## config.mk

```make
export PLATFORM = asap7
export DESIGN_NAME = pipe_hazard_ctrl
export DESIGN_NICKNAME = d
export VERILOG_FILES = /design/src/rtl/pipe_hazard_ctrl.sv
export SDC_FILE = /design/constraint.sdc
export NUM_CORES = 1
export LEC_CHECK = 0
export BUFFER_PORTS_ARGS = -buffer_cell BUFx2_ASAP7_75t_R
export CORE_ASPECT_RATIO = 1.1
export CORE_UTILIZATION = 57
export CORNER = BC
export CTS_CLUSTER_SIZE = 30
export DETAILED_ROUTE_END_ITERATION = 6
export GPL_ROUTABILITY_DRIVEN = 0
export HOLD_SLACK_MARGIN = 2.0
export PLACE_DENSITY = 0.91
export SYNTH_ARGS = -nofsm -noshare
export SYNTH_HDL_FRONTEND = slang
export SYNTH_HIERARCHICAL = 1
export SYNTH_MINIMUM_KEEP_SIZE = 0
export SYNTH_SLANG_ARGS = --single-unit
```

## constraint.sdc

```tcl
# times in ps, capacitances in fF
create_clock -name i_clk -period 220 [get_ports i_clk]
set_input_delay 0 -clock i_clk [delete_from_list [all_inputs] [get_ports i_clk]]
set_output_delay 0 -clock i_clk [all_outputs]
set_load 1 [all_outputs]
```

## src/rtl/pipe_hazard_ctrl.sv

```systemverilog
// Control-path sequencer for a 5-stage pipeline: carries decoder control through
// ID/EX, EX/MEM and MEM/WB, resolves load-use / branch / memory-wait hazards and forwarding.

module pipe_hazard_fwd_sel (
    input  logic [4:0] i_src,
    input  logic       i_exmem_rw,
    input  logic [4:0] i_exmem_dst,
    input  logic       i_memwb_rw,
    input  logic [4:0] i_memwb_dst,
    output logic [1:0] o_sel
);
    // Youngest producer wins; $0 is hard-wired zero and never forwarded.
    always_comb begin
        o_sel = 2'b00;
        if (i_exmem_rw && (i_exmem_dst != 5'd0) && (i_exmem_dst == i_src))
            o_sel = 2'b10;
        else if (i_memwb_rw && (i_memwb_dst != 5'd0) && (i_memwb_dst == i_src))
            o_sel = 2'b01;
    end
endmodule

module pipe_hazard_ctrl #(
    parameter int CNT_W = 16
) (
    input  logic             i_clk,
    input  logic             i_rst_n,
    input  logic [1:0]       i_id_wb,
    input  logic [2:0]       i_id_m,
    input  logic [3:0]       i_id_ex,
    input  logic [4:0]       i_id_rs,
    input  logic [4:0]       i_id_rt,
    input  logic [4:0]       i_id_rd,
    input  logic             i_mem_zero,
    input  logic             i_ext_stall,
    output logic             o_pc_write,
    output logic             o_ifid_write,
    output logic             o_ifid_flush,
    output logic             o_pcsrc,
    output logic [1:0]       o_idex_wb,
    output logic [2:0]       o_idex_m,
    output logic [3:0]       o_idex_ex,
    output logic [1:0]       o_exmem_wb,
    output logic [2:0]       o_exmem_m,
    output logic [1:0]       o_memwb_wb,
    output logic [1:0]       o_fwd_a,
    output logic [1:0]       o_fwd_b,
    output logic [CNT_W-1:0] o_stall_cnt,
    output logic [CNT_W-1:0] o_flush_cnt
);
    logic [1:0]       r_idex_wb;
    logic [2:0]       r_idex_m;
    logic [3:0]       r_idex_ex;
    logic [4:0]       r_idex_rs, r_idex_rt, r_idex_rd;
    logic [1:0]       r_exmem_wb;
    logic [2:0]       r_exmem_m;
    logic [4:0]       r_exmem_dst;
    logic [1:0]       r_memwb_wb;
    logic [4:0]       r_memwb_dst;
    logic [CNT_W-1:0] r_stall_cnt, r_flush_cnt;

    logic w_br_taken, w_lu, w_freeze, w_flush, w_stall;
    logic [1:0][4:0] w_src;
    logic [1:0][1:0] w_sel;

    assign w_br_taken = r_exmem_m[2] & i_mem_zero;
    assign w_lu = r_idex_m[1] & (r_idex_rt != 5'd0) &
                  ((r_idex_rt == i_id_rs) |
                   ((r_idex_rt == i_id_rt) & (i_id_ex[3] | i_id_m[0] | i_id_m[2])));

    // Priority: memory wait > taken branch > load-use; a flush kills the ID instruction.
    assign w_freeze = i_ext_stall;
    assign w_flush  = ~w_freeze & w_br_taken;
    assign w_stall  = ~w_freeze & ~w_br_taken & w_lu;

    always_comb begin
        o_pc_write   = 1'b1;
        o_ifid_write = 1'b1;
        o_ifid_flush = 1'b0;
        o_pcsrc      = 1'b0;
        if (!i_rst_n) begin
            o_pc_write   = 1'b0;
            o_ifid_write = 1'b0;
            o_ifid_flush = 1'b1;
        end else if (w_freeze || w_stall) begin
            o_pc_write   = 1'b0;
            o_ifid_write = 1'b0;
        end else if (w_flush) begin
            o_pcsrc      = 1'b1;
            o_ifid_flush = 1'b1;
        end
    end

    always_ff @(posedge i_clk) begin
        if (!i_rst_n) begin
            r_idex_wb   <= '0;
            r_idex_m    <= '0;
            r_idex_ex   <= '0;
            r_idex_rs   <= '0;
            r_idex_rt   <= '0;
            r_idex_rd   <= '0;
            r_exmem_wb  <= '0;
            r_exmem_m   <= '0;
            r_exmem_dst <= '0;
            r_memwb_wb  <= '0;
            r_memwb_dst <= '0;
            r_stall_cnt <= '0;
            r_flush_cnt <= '0;
        end else if (!w_freeze) begin
            r_idex_rs <= i_id_rs;
            r_idex_rt <= i_id_rt;
            r_idex_rd <= i_id_rd;
            if (w_flush || w_stall) begin
                r_idex_wb <= '0;
                r_idex_m  <= '0;
                r_idex_ex <= '0;
            end else begin
                r_idex_wb <= i_id_wb;
                r_idex_m  <= i_id_m;
                r_idex_ex <= i_id_ex;
            end

            r_exmem_dst <= r_idex_ex[3] ? r_idex_rd : r_idex_rt;
            if (w_flush) begin
                r_exmem_wb <= '0;
                r_exmem_m  <= '0;
            end else begin
                r_exmem_wb <= r_idex_wb;
                r_exmem_m  <= r_idex_m;
            end

            r_memwb_wb  <= r_exmem_wb;
            r_memwb_dst <= r_exmem_dst;

            if (w_stall && (r_stall_cnt != {CNT_W{1'b1}}))
                r_stall_cnt <= r_stall_cnt + 1'b1;
            if (w_flush && (r_flush_cnt != {CNT_W{1'b1}}))
                r_flush_cnt <= r_flush_cnt + 1'b1;
        end
    end

    // One selector per ALU operand: index 1 = rs (A), index 0 = rt (B).
    assign w_src = {r_idex_rs, r_idex_rt};

    genvar g;
    generate
        for (g = 0; g < 2; g++) begin : g_fwd
            pipe_hazard_fwd_sel u_sel (
                .i_src       (w_src[g]),
                .i_exmem_rw  (r_exmem_wb[1]),
                .i_exmem_dst (r_exmem_dst),
                .i_memwb_rw  (r_memwb_wb[1]),
                .i_memwb_dst (r_memwb_dst),
                .o_sel       (w_sel[g])
            );
        end
    endgenerate

    assign o_fwd_a     = w_sel[1];
    assign o_fwd_b     = w_sel[0];
    assign o_idex_wb   = r_idex_wb;
    assign o_idex_m    = r_idex_m;
    assign o_idex_ex   = r_idex_ex;
    assign o_exmem_wb  = r_exmem_wb;
    assign o_exmem_m   = r_exmem_m;
    assign o_memwb_wb  = r_memwb_wb;
    assign o_stall_cnt = r_stall_cnt;
    assign o_flush_cnt = r_flush_cnt;
endmodule

```

==> summary.md, run 1 <==
Cells and area
• **area growth from synthesis to layout** 25.8%
• **fraction of final layout cells with drive strength greater than 1** 0.525
• **number of fill cells in the layout** 437
• **Final Net Count** 645
• **Antenna Diode Count** 0

Drt
• **violation count after the first detailed-routing iteration** 132
• **Via-to-Cell Ratio** 6.90
• **sum of routed wire length over all layers** 1.29 mm
• **post-DR wirelength/cell** 1.85 µm
• **residual antenna-violating net count after detailed routing** 0
• **Remaining DRCs** 0
• **DR pass1 iterations** 3
• **vias post-DR** 4823

Worst hold path
• **Hold Crit Class** in2reg

Placement
• **IO buf count** 83
• **detailed-placement wirelength estimate** 909 µm
• **setup slack after placement** 7.85 ps

Power and ir drop
• **ratio of total power to cell area** 14200 nW/µm²
• **peak supply drop** 0.00446 V
• **leakage power** 48.8 nW

Global routing
• **gr usage total** 0.104
• **pin count of the biggest net entering global routing** 51
• **vias in the first global route** 4456
• **total gr overflow** 0
• **wire length of the first global-routing pass** 2.02 mm

Clock network
• **maximum level of the CTS H-tree** 3
• **worst skew pair latency** 47 ps
• **CTS tree** built
• **clock transition at the register clock pins on the worst setup and hold paths after CTS** 25 ps
• **maximum buffer depth of the clock tree** 2
• **CTS root buf** BUFx2
• **number of clock sinks** 73
• **cts bufs inserted** 9

Run status
• **outcome** finished, final reports clean

Worst setup path
• **Crit path buffers/inverters** 1
• **critical path data required time** 259 ps
• **CP max stage delay** 50 ps
• **arrival time worst endpoint** 253 ps
• **Max FO, Critical Path** 7
• **kind of critical path** reg2reg
• **kind of start point of the critical path** register
• **top cell family by delay on the critical path** compound AO/OA/AOI/OAI gates
• **crit path max-delay cell type** DFFHQNx1
• **CP cell instances** XOR2x2 -> AND5x1 -> AO21x1 -> BUFx6f -> AO31x2 -> OA211x2
• **critical path capture point type** register

Yosys
• **Mapped Nets** 482
• **per-instance average area after synthesis** 0.130 µm²
• **sequential cell area fraction in the yosys report** 0.361
• **Syn Inst Count** 454
• **number of synthesized register bits** 73
• **synth unique cells** 36
• **fraction of registers with async set or reset after synthesis** 0
• **total number of yosys warnings** 34
• **cell area after synthesis** 59.0 µm²
• **top_reg_cell synth** DFFHQNx1

Timing
• **slack of the critical path** 5.72 ps
• **max_slew headroom** 0.678
• **Fmax** 4670 MHz
• **fin. max-slew vios** 0
• **slew at the pin with the worst max-slew slack** 103 ps
• **setup repair after global routing missed its margin** no
• **endpoints failing hold** 0
• **Setup violations, final** 0
• **post-layout min period** 214 ps
• **post-route clock period utilization** 0.974
• **setup total negative slack** 0 ps
• **Fin Clk Skew** 3.94 ps

Floorplan
• **floorplan die width** 11.7 µm
• **Vert. Die Dim** 12.7 µm
• **initial core utilization** 0.580
• **core region area** 102 µm²
• **total die area** 148 µm²
• **std cell rows** 39
• **num ports** 84

Flow run
• **Max Cap Violations** 0

-- area by class of cell --
cell class / count / area (µm²) / area share
Multi-Input combinational cell: 283 / 32.4 / 0.437
Tap cell: 78 / 2.27 / 0.0307
Clock buffer: 14 / 1.43 / 0.0193
Sequential cell: 73 / 21.3 / 0.287
Clock inverter: 1 / 0.0729 / 0.000983
Inverter: 72 / 3.18 / 0.0428
Timing Repair Buffer: 178 / 13.5 / 0.182
-- what timing repair did --
item | 4_1_cts | 5_1_grt
setup endpoints to repair | 2 | 3
endpoints found under the hold margin | 41 | 7
setup buffers | 1 | 2
gates resized for setup | 0 | 2
pin swaps | 1 | 0
hold buffers | 66 | 7
-- registers in the layout, indices dropped and copies added (netlist names) --
signal	cells
o_flush_cnt	16
o_stall_cnt	16
r_exmem_dst	5
r_idex_rd	5
r_idex_rs	5
r_idex_rt	5
r_memwb_dst	5
o_idex_ex	4
o_exmem_m	3
o_idex_m	3
o_exmem_wb	2
o_idex_wb	2
o_memwb_wb	2
-- power breakdown --
| group | internal (mW) | switching, mW | total [mW] |
|---|---|---|---|
| sequential | 0.516 | 0.0116 | 0.527 |
| combinational | 0.115 | 0.0898 | 0.205 |
| clock | 0.145 | 0.174 | 0.319 |
| total | 0.776 | 0.275 | 1.05 |
-- path summary, 6_finish.rpt --
path                 startpoint             end  slack (ps)  cells past startpoint
setup / recovery   r_idex_rt[0]  o_stall_cnt[9]           6                      6
hold / removal       i_id_rt[2]    r_idex_rt[2]           5                      4
setup reg to reg   r_idex_rt[0]  o_stall_cnt[9]           6                      6
hold reg to reg   o_exmem_wb[1]   o_exmem_wb[1]          48                      2
-- cells in the mapped netlist (3+ instances only) --
cell / count / area share
DFFHQNx1: 73 / 0.36
INVx1: 72 / 0.053
OA211x2: 42 / 0.083
NAND2x1: 23 / 0.034
OR2x2: 20 / 0.030
BUFx2: 19 / 0.023
NOR2x1: 19 / 0.028
AND2x2: 18 / 0.027
AO21x1: 17 / 0.025
OR3x1: 16 / 0.024
OR4x1: 16 / 0.028
AND3x1: 14 / 0.021
AO31x2: 13 / 0.051
XNOR2x2: 12 / 0.033
AO32x1: 10 / 0.020
XOR2x2: 10 / 0.027
OAI21x1: 7 / 0.014
XNOR2x1: 6 / 0.018
AND5x1: 5 / 0.0099
AND4x1: 4 / 0.0069
AOI21x1: 4 / 0.0079
BUFx3: 4 / 0.0059
OA21x2: 4 / 0.0069
OAI22x1: 4 / 0.0099
NOR3x1: 3 / 0.0082
OR4x2: 3 / 0.0059
-- tightest hold or removal path: stages --
cell,delay [ps]
BUFx2,10
BUFx2,14
OR2x2,16
OA211x2,24
-- layer usage --
layer  vias to the layer above  routed length, µm  track usage
M5                           0                 40       0.0303
M3                         334                653        0.216
M1                        1878                  -            -
M6                           0                  0            0
M2                        2558                441        0.218
M4                          53                157       0.0402
M7                           -                  0            0
-- stage by stage --
| stage | total power, mW | hold slack, ps | utilization | std cells | instance area, µm² |
|---|---|---|---|---|---|
| after floorplan | 0.684 | 2.63 | - | 454 | 59.0 |
| after detailed placement | 0.717 | 14.5 | 0.658 | 608 | 67.0 |
| after global routing | 1.07 | 2.16 | 0.729 | 699 | 74.2 |
| final | 1.05 | 4.74 | 0.729 | 699 | 74.2 |
| after global placement | 0.714 | 14.4 | 0.658 | 608 | 67.0 |
| after CTS | 1.04 | 2.35 | 0.722 | 690 | 73.5 |
-- cells in the final DEF (no fill, tap or decap), types with 17 or more instances in the layout --
master / n
BUFx2: 166
DFFHQNx1: 73
OA211x2: 42
NOR2x1: 19
INVx1: 70
OR2x2: 20
NAND2x1: 23
AND2x2: 18
AO21x1: 17
BUFx3: 18
-- cells by family after synthesis --
group                     count (synthesis)  share of synthesized area
AOI/OAI and AO/OA                       105                      0.232
xor gates and xnor gates                 28                     0.0776
DFF                                      73                      0.361
buffers and inverters                    98                     0.0897
and+or+nand+nor                         150                      0.240
(Power assumes the default switching activity.)
==> run 2: changes to the inputs <==
--- a/config.mk
+++ b/config.mk
@@ -16,6 +16,4 @@
 export PLACE_DENSITY = 0.91
 export SYNTH_ARGS = -nofsm -noshare
 export SYNTH_HDL_FRONTEND = slang
-export SYNTH_HIERARCHICAL = 1
-export SYNTH_MINIMUM_KEEP_SIZE = 0
 export SYNTH_SLANG_ARGS = --single-unit
==> summary.md, run 2 <==
Drt
• **violation count after the first detailed-routing iteration** 84
• **Remaining DRCs** 0
• **post-DR wirelength/cell** 2.04 µm
• **routed wire length on M3** 779 µm
• **residual antenna-violating net count after detailed routing** 0
• **Via-to-Cell Ratio** 7.19
• **sum of routed wire length over all layers** 1.47 mm
• **M4 Routed Length** 166 µm
• **vias post-DR** 5165
• **post-route M2 wirelength** 432 µm
• **DR pass1 iterations** 4

Clock network
• **clock transition at the register clock pins on the worst setup and hold paths after CTS** 32 ps
• **maximum buffer depth of the clock tree** 2
• **worst skew pair latency** 49 ps
• **number of clock sinks** 73
• **CTS tree** built
• **maximum level of the CTS H-tree** 3
• **CTS root buf** BUFx2
• **cts bufs inserted** 9

Floorplan
• **num ports** 84
• **floorplan die width** 11.6 µm
• **initial core utilization** 0.593
• **core region area** 98.1 µm²
• **total die area** 146 µm²
• **std cell rows** 38
• **Vert. Die Dim** 12.6 µm

Worst setup path
• **top cell family by delay on the critical path** flip-flops
• **CP cell instances** BUFx3 -> XOR2x2 -> AND4x1 -> AOI21x1 -> OA21x2 -> BUFx3
• **Max FO, Critical Path** 4
• **arrival time worst endpoint** 221 ps
• **CP max stage delay** 49 ps
• **kind of start point of the critical path** register
• **kind of critical path** reg2out
• **critical path capture point type** output port
• **critical path data required time** 220 ps
• **Most Frequent Cell on Critical Path** BUFx3
• **Crit path buffers/inverters** 2
• **crit path max-delay cell type** DFFHQNx1

Timing
• **Setup violations, final** 2
• **fin. max-slew vios** 0
• **Fmax** 4530 MHz
• **endpoints failing hold** 0
• **slew at the pin with the worst max-slew slack** 117 ps
• **slack of the critical path** -0.795 ps
• **setup repair after global routing missed its margin** yes
• **Fin Clk Skew** 6.32 ps
• **post-route clock period utilization** 1.00
• **post-layout min period** 221 ps
• **max_slew headroom** 0.634

Power and ir drop
• **part of the power in combinational logic** 0.193
• **switching share of power** 0.267
• **sequential cell fraction of total power** 0.479
• **ratio of total power to cell area** 14800 nW/µm²
• **share of power burned in the clock network** 0.328
• **switching pwr** 298 µW
• **peak supply drop** 0.00474 V
• **leakage power** 50.8 nW
• **internal portion of total power** 817 µW

Yosys
• **sequential cell area fraction in the yosys report** 0.366
• **cells taking the most area after synthesis** DFFHQNx1, OA211x2, INVx1
• **total number of yosys warnings** 1
• **Syn Inst Count** 455
• **per-instance average area after synthesis** 0.128 µm²
• **Mapped Nets** 483
• **dominant cell type by area after synthesis** DFFHQNx1
• **number of synthesized register bits** 73
• **most numerous cell types in the synthesized netlist** DFFHQNx1, INVx1, OA211x2
• **synth unique cells** 30
• **cell area after synthesis** 58.1 µm²
• **most used standard cell by instance count after synthesis** DFFHQNx1
• **share of Yosys cell area claimed by the top area cell type** 0.366
• **fraction of registers with async set or reset after synthesis** 0
• **top_reg_cell synth** DFFHQNx1

Global routing
• **wire length of the first global-routing pass** 2.33 mm
• **total gr overflow** 0
• **gr usage total** 0.122
• **pin count of the biggest net entering global routing** 55
• **vias in the first global route** 4918

Run status
• **violations in the final reports** setup timing
• **outcome** finished with violations

Cells and area
• **Final Net Count** 666
• **most frequent standard cell in the layout excluding fill and tap cells** BUFx2
• **count of non-filler cells in the finished layout** 718
• **leading cell types in the layout, fill and taps excluded** BUFx2, DFFHQNx1, INVx1, BUFx3, OA211x2
• **Antenna Diode Count** 0
• **final core area utilization** 0.770
• **fraction of final layout cells with drive strength greater than 1** 0.534
• **number of fill cells in the layout** 362
• **area growth from synthesis to layout** 29.9%

Placement
• **Placed Cells incl. Taps** 612
• **IO buf count** 83
• **setup slack after placement** 2.08 ps
• **detailed-placement wirelength estimate** 885 µm

Flow run
• **Max Cap Violations** 0

Worst hold path
• **Hold Crit Class** in2reg

==> run 2: cell count changes in the layout (fill, tap and decap cells not counted), moves of 8 or more <==
cell	change
NOR2x1	-11
BUFx3	+22
NAND2x1	+8
AO31x2	-11
OR5x1	+12
==> run 2: metrics by stage <==
| stage | setup TNS (ps) | hold WS, ps | power (mW) | cell area [µm²] |
|---|---|---|---|---|
| detailed placement | 0 | 14.6 | 0.723 | 66.7 |
| global route | -15.3 | 2.79 | 1.13 | 75.5 |
| global placement | 0 | 14.4 | 0.720 | 66.7 |
| floorplan | 0 | 2.63 | 0.689 | 58.1 |
| CTS | 0 | 2.17 | 1.10 | 75.1 |
| finish | -1.54 | 2.71 | 1.12 | 75.5 |
==> run 2: worst min-delay path, delay by kind of cell <==
family,cells,cell delay [ps]
AND/OR/NAND/NOR,1,16
buffers and inverters,2,22
AO/OA/AOI/OAI,1,26
==> run 2: final timing paths <==
path                    from              end  slack [ps]  cells past startpoint
max             r_idex_rt[1]       o_pc_write        -0.8                      6
min               i_id_rd[1]     r_idex_rd[1]           3                      4
max reg2reg     r_idex_rt[1]   o_stall_cnt[7]           3                      7
min reg2reg  o_stall_cnt[15]  o_stall_cnt[15]          39                      1
==> run 2: kinds of logic (layout without fill, tap and decap cells) <==
kind of cell    after synthesis  count (layout)  share of synthesized area
simple gates                159             159                      0.266
buf+inv                      98             285                     0.0928
compound gates               94              94                      0.190
flops                        73              73                      0.366
xor+xnor                     31              31                     0.0855
==> run 2: cell type report <==
cell class,count,area (µm²),area share
clock buffers,13,1.56,0.0207
clock inverters,2,0.190,0.00251
inverters,63,2.76,0.0365
multi-input cells,284,31.6,0.419
flip-flops and latches,73,21.3,0.282
well taps,76,2.22,0.0293
repair buffers,207,15.9,0.210
==> run 2: metal layers <==
metal,vias up,global-route usage
M7,-,0
M5,2,0.0520
M1,1952,-
M4,99,0.0385
M6,0,0
M2,2658,0.232
M3,454,0.268
==> run 2: power groups by stage <==
stage	registers (mW)	clock network (mW)	logic (mW)
2_1_floorplan	0.548	0	0.141
3_3_place_gp	0.553	0	0.167
3_5_place_dp	0.554	0	0.169
4_1_cts	0.533	0.360	0.208
5_1_grt	0.535	0.377	0.222
6_report	0.534	0.365	0.216
==> run 2: what timing repair did <==
action,4_1_cts,5_1_grt
pin swaps,0,4
setup buffers,6,2
endpoints found under the setup margin,2,6
hold buffers,83,0
hold endpoints to repair,33,0
gates resized for setup,0,5
==> run 3: changes to the inputs <==
--- a/config.mk
+++ b/config.mk
@@ -13,7 +13,7 @@
 export DETAILED_ROUTE_END_ITERATION = 6
 export GPL_ROUTABILITY_DRIVEN = 0
 export HOLD_SLACK_MARGIN = 2.0
-export PLACE_DENSITY = 0.91
+export PLACE_DENSITY = 0.82
 export SYNTH_ARGS = -nofsm -noshare
 export SYNTH_HDL_FRONTEND = slang
 export SYNTH_SLANG_ARGS = --single-unit
==> summary.md, run 3 (synthesis gave the netlist of run 2 again) <==
Worst setup path
• **CP cell instances** XOR2x2 -> AND4x1 -> AOI21x1 -> BUFx3 -> OA21x2 -> BUFx2
• **crit path max-delay cell type** DFFHQNx2
• **arrival time worst endpoint** 225 ps
• **kind of critical path** reg2out
• **critical path capture point type** output port
• **Max FO, Critical Path** 4
• **kind of start point of the critical path** register
• **CP max stage delay** 55 ps
• **Crit path buffers/inverters** 2
• **top cell family by delay on the critical path** flip-flops
• **critical path data required time** 220 ps

Cells and area
• **most frequent standard cell in the layout excluding fill and tap cells** BUFx2
• **leading cell types in the layout, fill and taps excluded** BUFx2, DFFHQNx1, INVx1, OA211x2, BUFx3
• **Final Net Count** 669
• **fraction of final layout cells with drive strength greater than 1** 0.542
• **final core area utilization** 0.780
• **area growth from synthesis to layout** 31.6%
• **Antenna Diode Count** 0

Placement
• **setup slack after placement** -8.32 ps
• **IO buf count** 83
• **detailed-placement wirelength estimate** 900 µm

Timing
• **slew at the pin with the worst max-slew slack** 120 ps
• **final-layout worst hold slack** 5.92 ps
• **Fin Clk Skew** 5.07 ps
• **endpoints failing hold** 0
• **fin. max-slew vios** 0
• **max_slew headroom** 0.624
• **Setup violations, final** 2
• **post-layout min period** 225 ps
• **setup repair after global routing missed its margin** yes
• **slack of the critical path** -5.00 ps
• **post-route clock period utilization** 1.02
• **Fmax** 4440 MHz

Floorplan
• **core region area** 98.1 µm²
• **Vert. Die Dim** 12.6 µm
• **floorplan die width** 11.6 µm
• **total die area** 146 µm²
• **std cell rows** 38
• **initial core utilization** 0.593
• **num ports** 84

Clock network
• **clock transition at the register clock pins on the worst setup and hold paths after CTS** 31 ps
• **maximum level of the CTS H-tree** 3
• **number of clock sinks** 73
• **CTS root buf** BUFx2
• **CTS tree** built
• **worst skew pair latency** 50 ps
• **maximum buffer depth of the clock tree** 2
• **cts bufs inserted** 9

Power and ir drop
• **power consumption** 1.21 mW
• **part of the power in combinational logic** 0.181
• **peak supply drop** 0.00621 V
• **ratio of total power to cell area** 15900 nW/µm²
• **switching share of power** 0.256
• **leakage power** 51.6 nW
• **sequential cell fraction of total power** 0.442
• **share of power burned in the clock network** 0.377
• **internal portion of total power** 902 µW
• **switching pwr** 310 µW

Flow run
• **Max Cap Violations** 0

Global routing
• **wire length of the first global-routing pass** 2.29 mm
• **vias in the first global route** 4912
• **gr usage total** 0.119
• **pin count of the biggest net entering global routing** 57
• **total gr overflow** 0

Run status
• **violations in the final reports** setup timing
• **outcome** finished with violations

Drt
• **Via-to-Cell Ratio** 7.14
• **post-DR wirelength/cell** 2.01 µm
• **Remaining DRCs** 0
• **vias post-DR** 5154
• **sum of routed wire length over all layers** 1.45 mm
• **residual antenna-violating net count after detailed routing** 0
• **violation count after the first detailed-routing iteration** 157
• **DR pass1 iterations** 4

Worst hold path
• **Hold Crit Class** in2reg

## run 3: cell count changes in the layout (fill, tap and decap cells not counted), sizes merged
cell,previous run,this run
BUF,220,222
INV,65,66
OA211,39,40
## run 3: area by class of cell
cell class              count  area [µm²]
clock buffers              13        2.08
clock inverters             3       0.248
fillers                   426        21.6
inverters                  63        2.76
multi-input cells         285        31.7
flip-flops and latches     73        21.3
well taps                  76        2.22
repair buffers            209        16.1
## run 3: stage by stage
| stage | instances | cell area [µm²] | TNS (ps) |
|---|---|---|---|
| after floorplan | 455 | 58.1 | 0 |
| after global placement | 610 | 66.6 | -35.3 |
| after detailed placement | 610 | 66.6 | -62.9 |
| after CTS | 719 | 76.0 | -6.34 |
| after global routing | 722 | 76.5 | -32.3 |
| final | 722 | 76.5 | -9.99 |
## run 3: worst reg2reg max path: stages, from the launching register on
cell and delay, ps:
DFFHQNx2 55, XOR2x2 30, AND4x1 27, AOI21x1 13
BUFx3 21, OA211x2 30, AO32x1 26, BUFx2 15
## run 3: power by group through the flow
stage | Combinational, mW | Clock, mW | Sequential (mW)
2_1_floorplan | 0.141 | 0 | 0.548
3_3_place_gp | 0.167 | 0 | 0.554
3_5_place_dp | 0.169 | 0 | 0.554
4_1_cts | 0.210 | 0.454 | 0.535
5_1_grt | 0.227 | 0.472 | 0.537
6_report | 0.220 | 0.457 | 0.536
## run 3: repair_timing
action	CTS	global route
gates resized for setup	2	8
hold endpoints to repair	35	1
setup buffers	8	1
cloned	0	1
setup endpoints to repair	13	17
pin swaps	2	4
hold buffers	85	1
## run 3: path summary, 6_finish.rpt
kind	from	endpoint	slack, ps	cells past startpoint
setup / recovery	r_idex_rt[3]	o_ifid_write	-5	6
hold / removal	i_mem_zero	o_exmem_m[0]	6	5
setup reg to reg	r_idex_rt[3]	o_idex_m[0]	3	7
hold reg to reg	o_flush_cnt[15]	o_flush_cnt[15]	41	1
## run 3: metal layers
metal	routed length, µm	global-route usage	share of wire	up-vias
M2	452	0.238	0.31	2671
M5	61	0.0401	0.042	0
M7	0	0	0	-
M4	153	0.0347	0.11	82
M1	-	-	-	1962
M6	0	0	0	0
M3	785	0.265	0.54	439
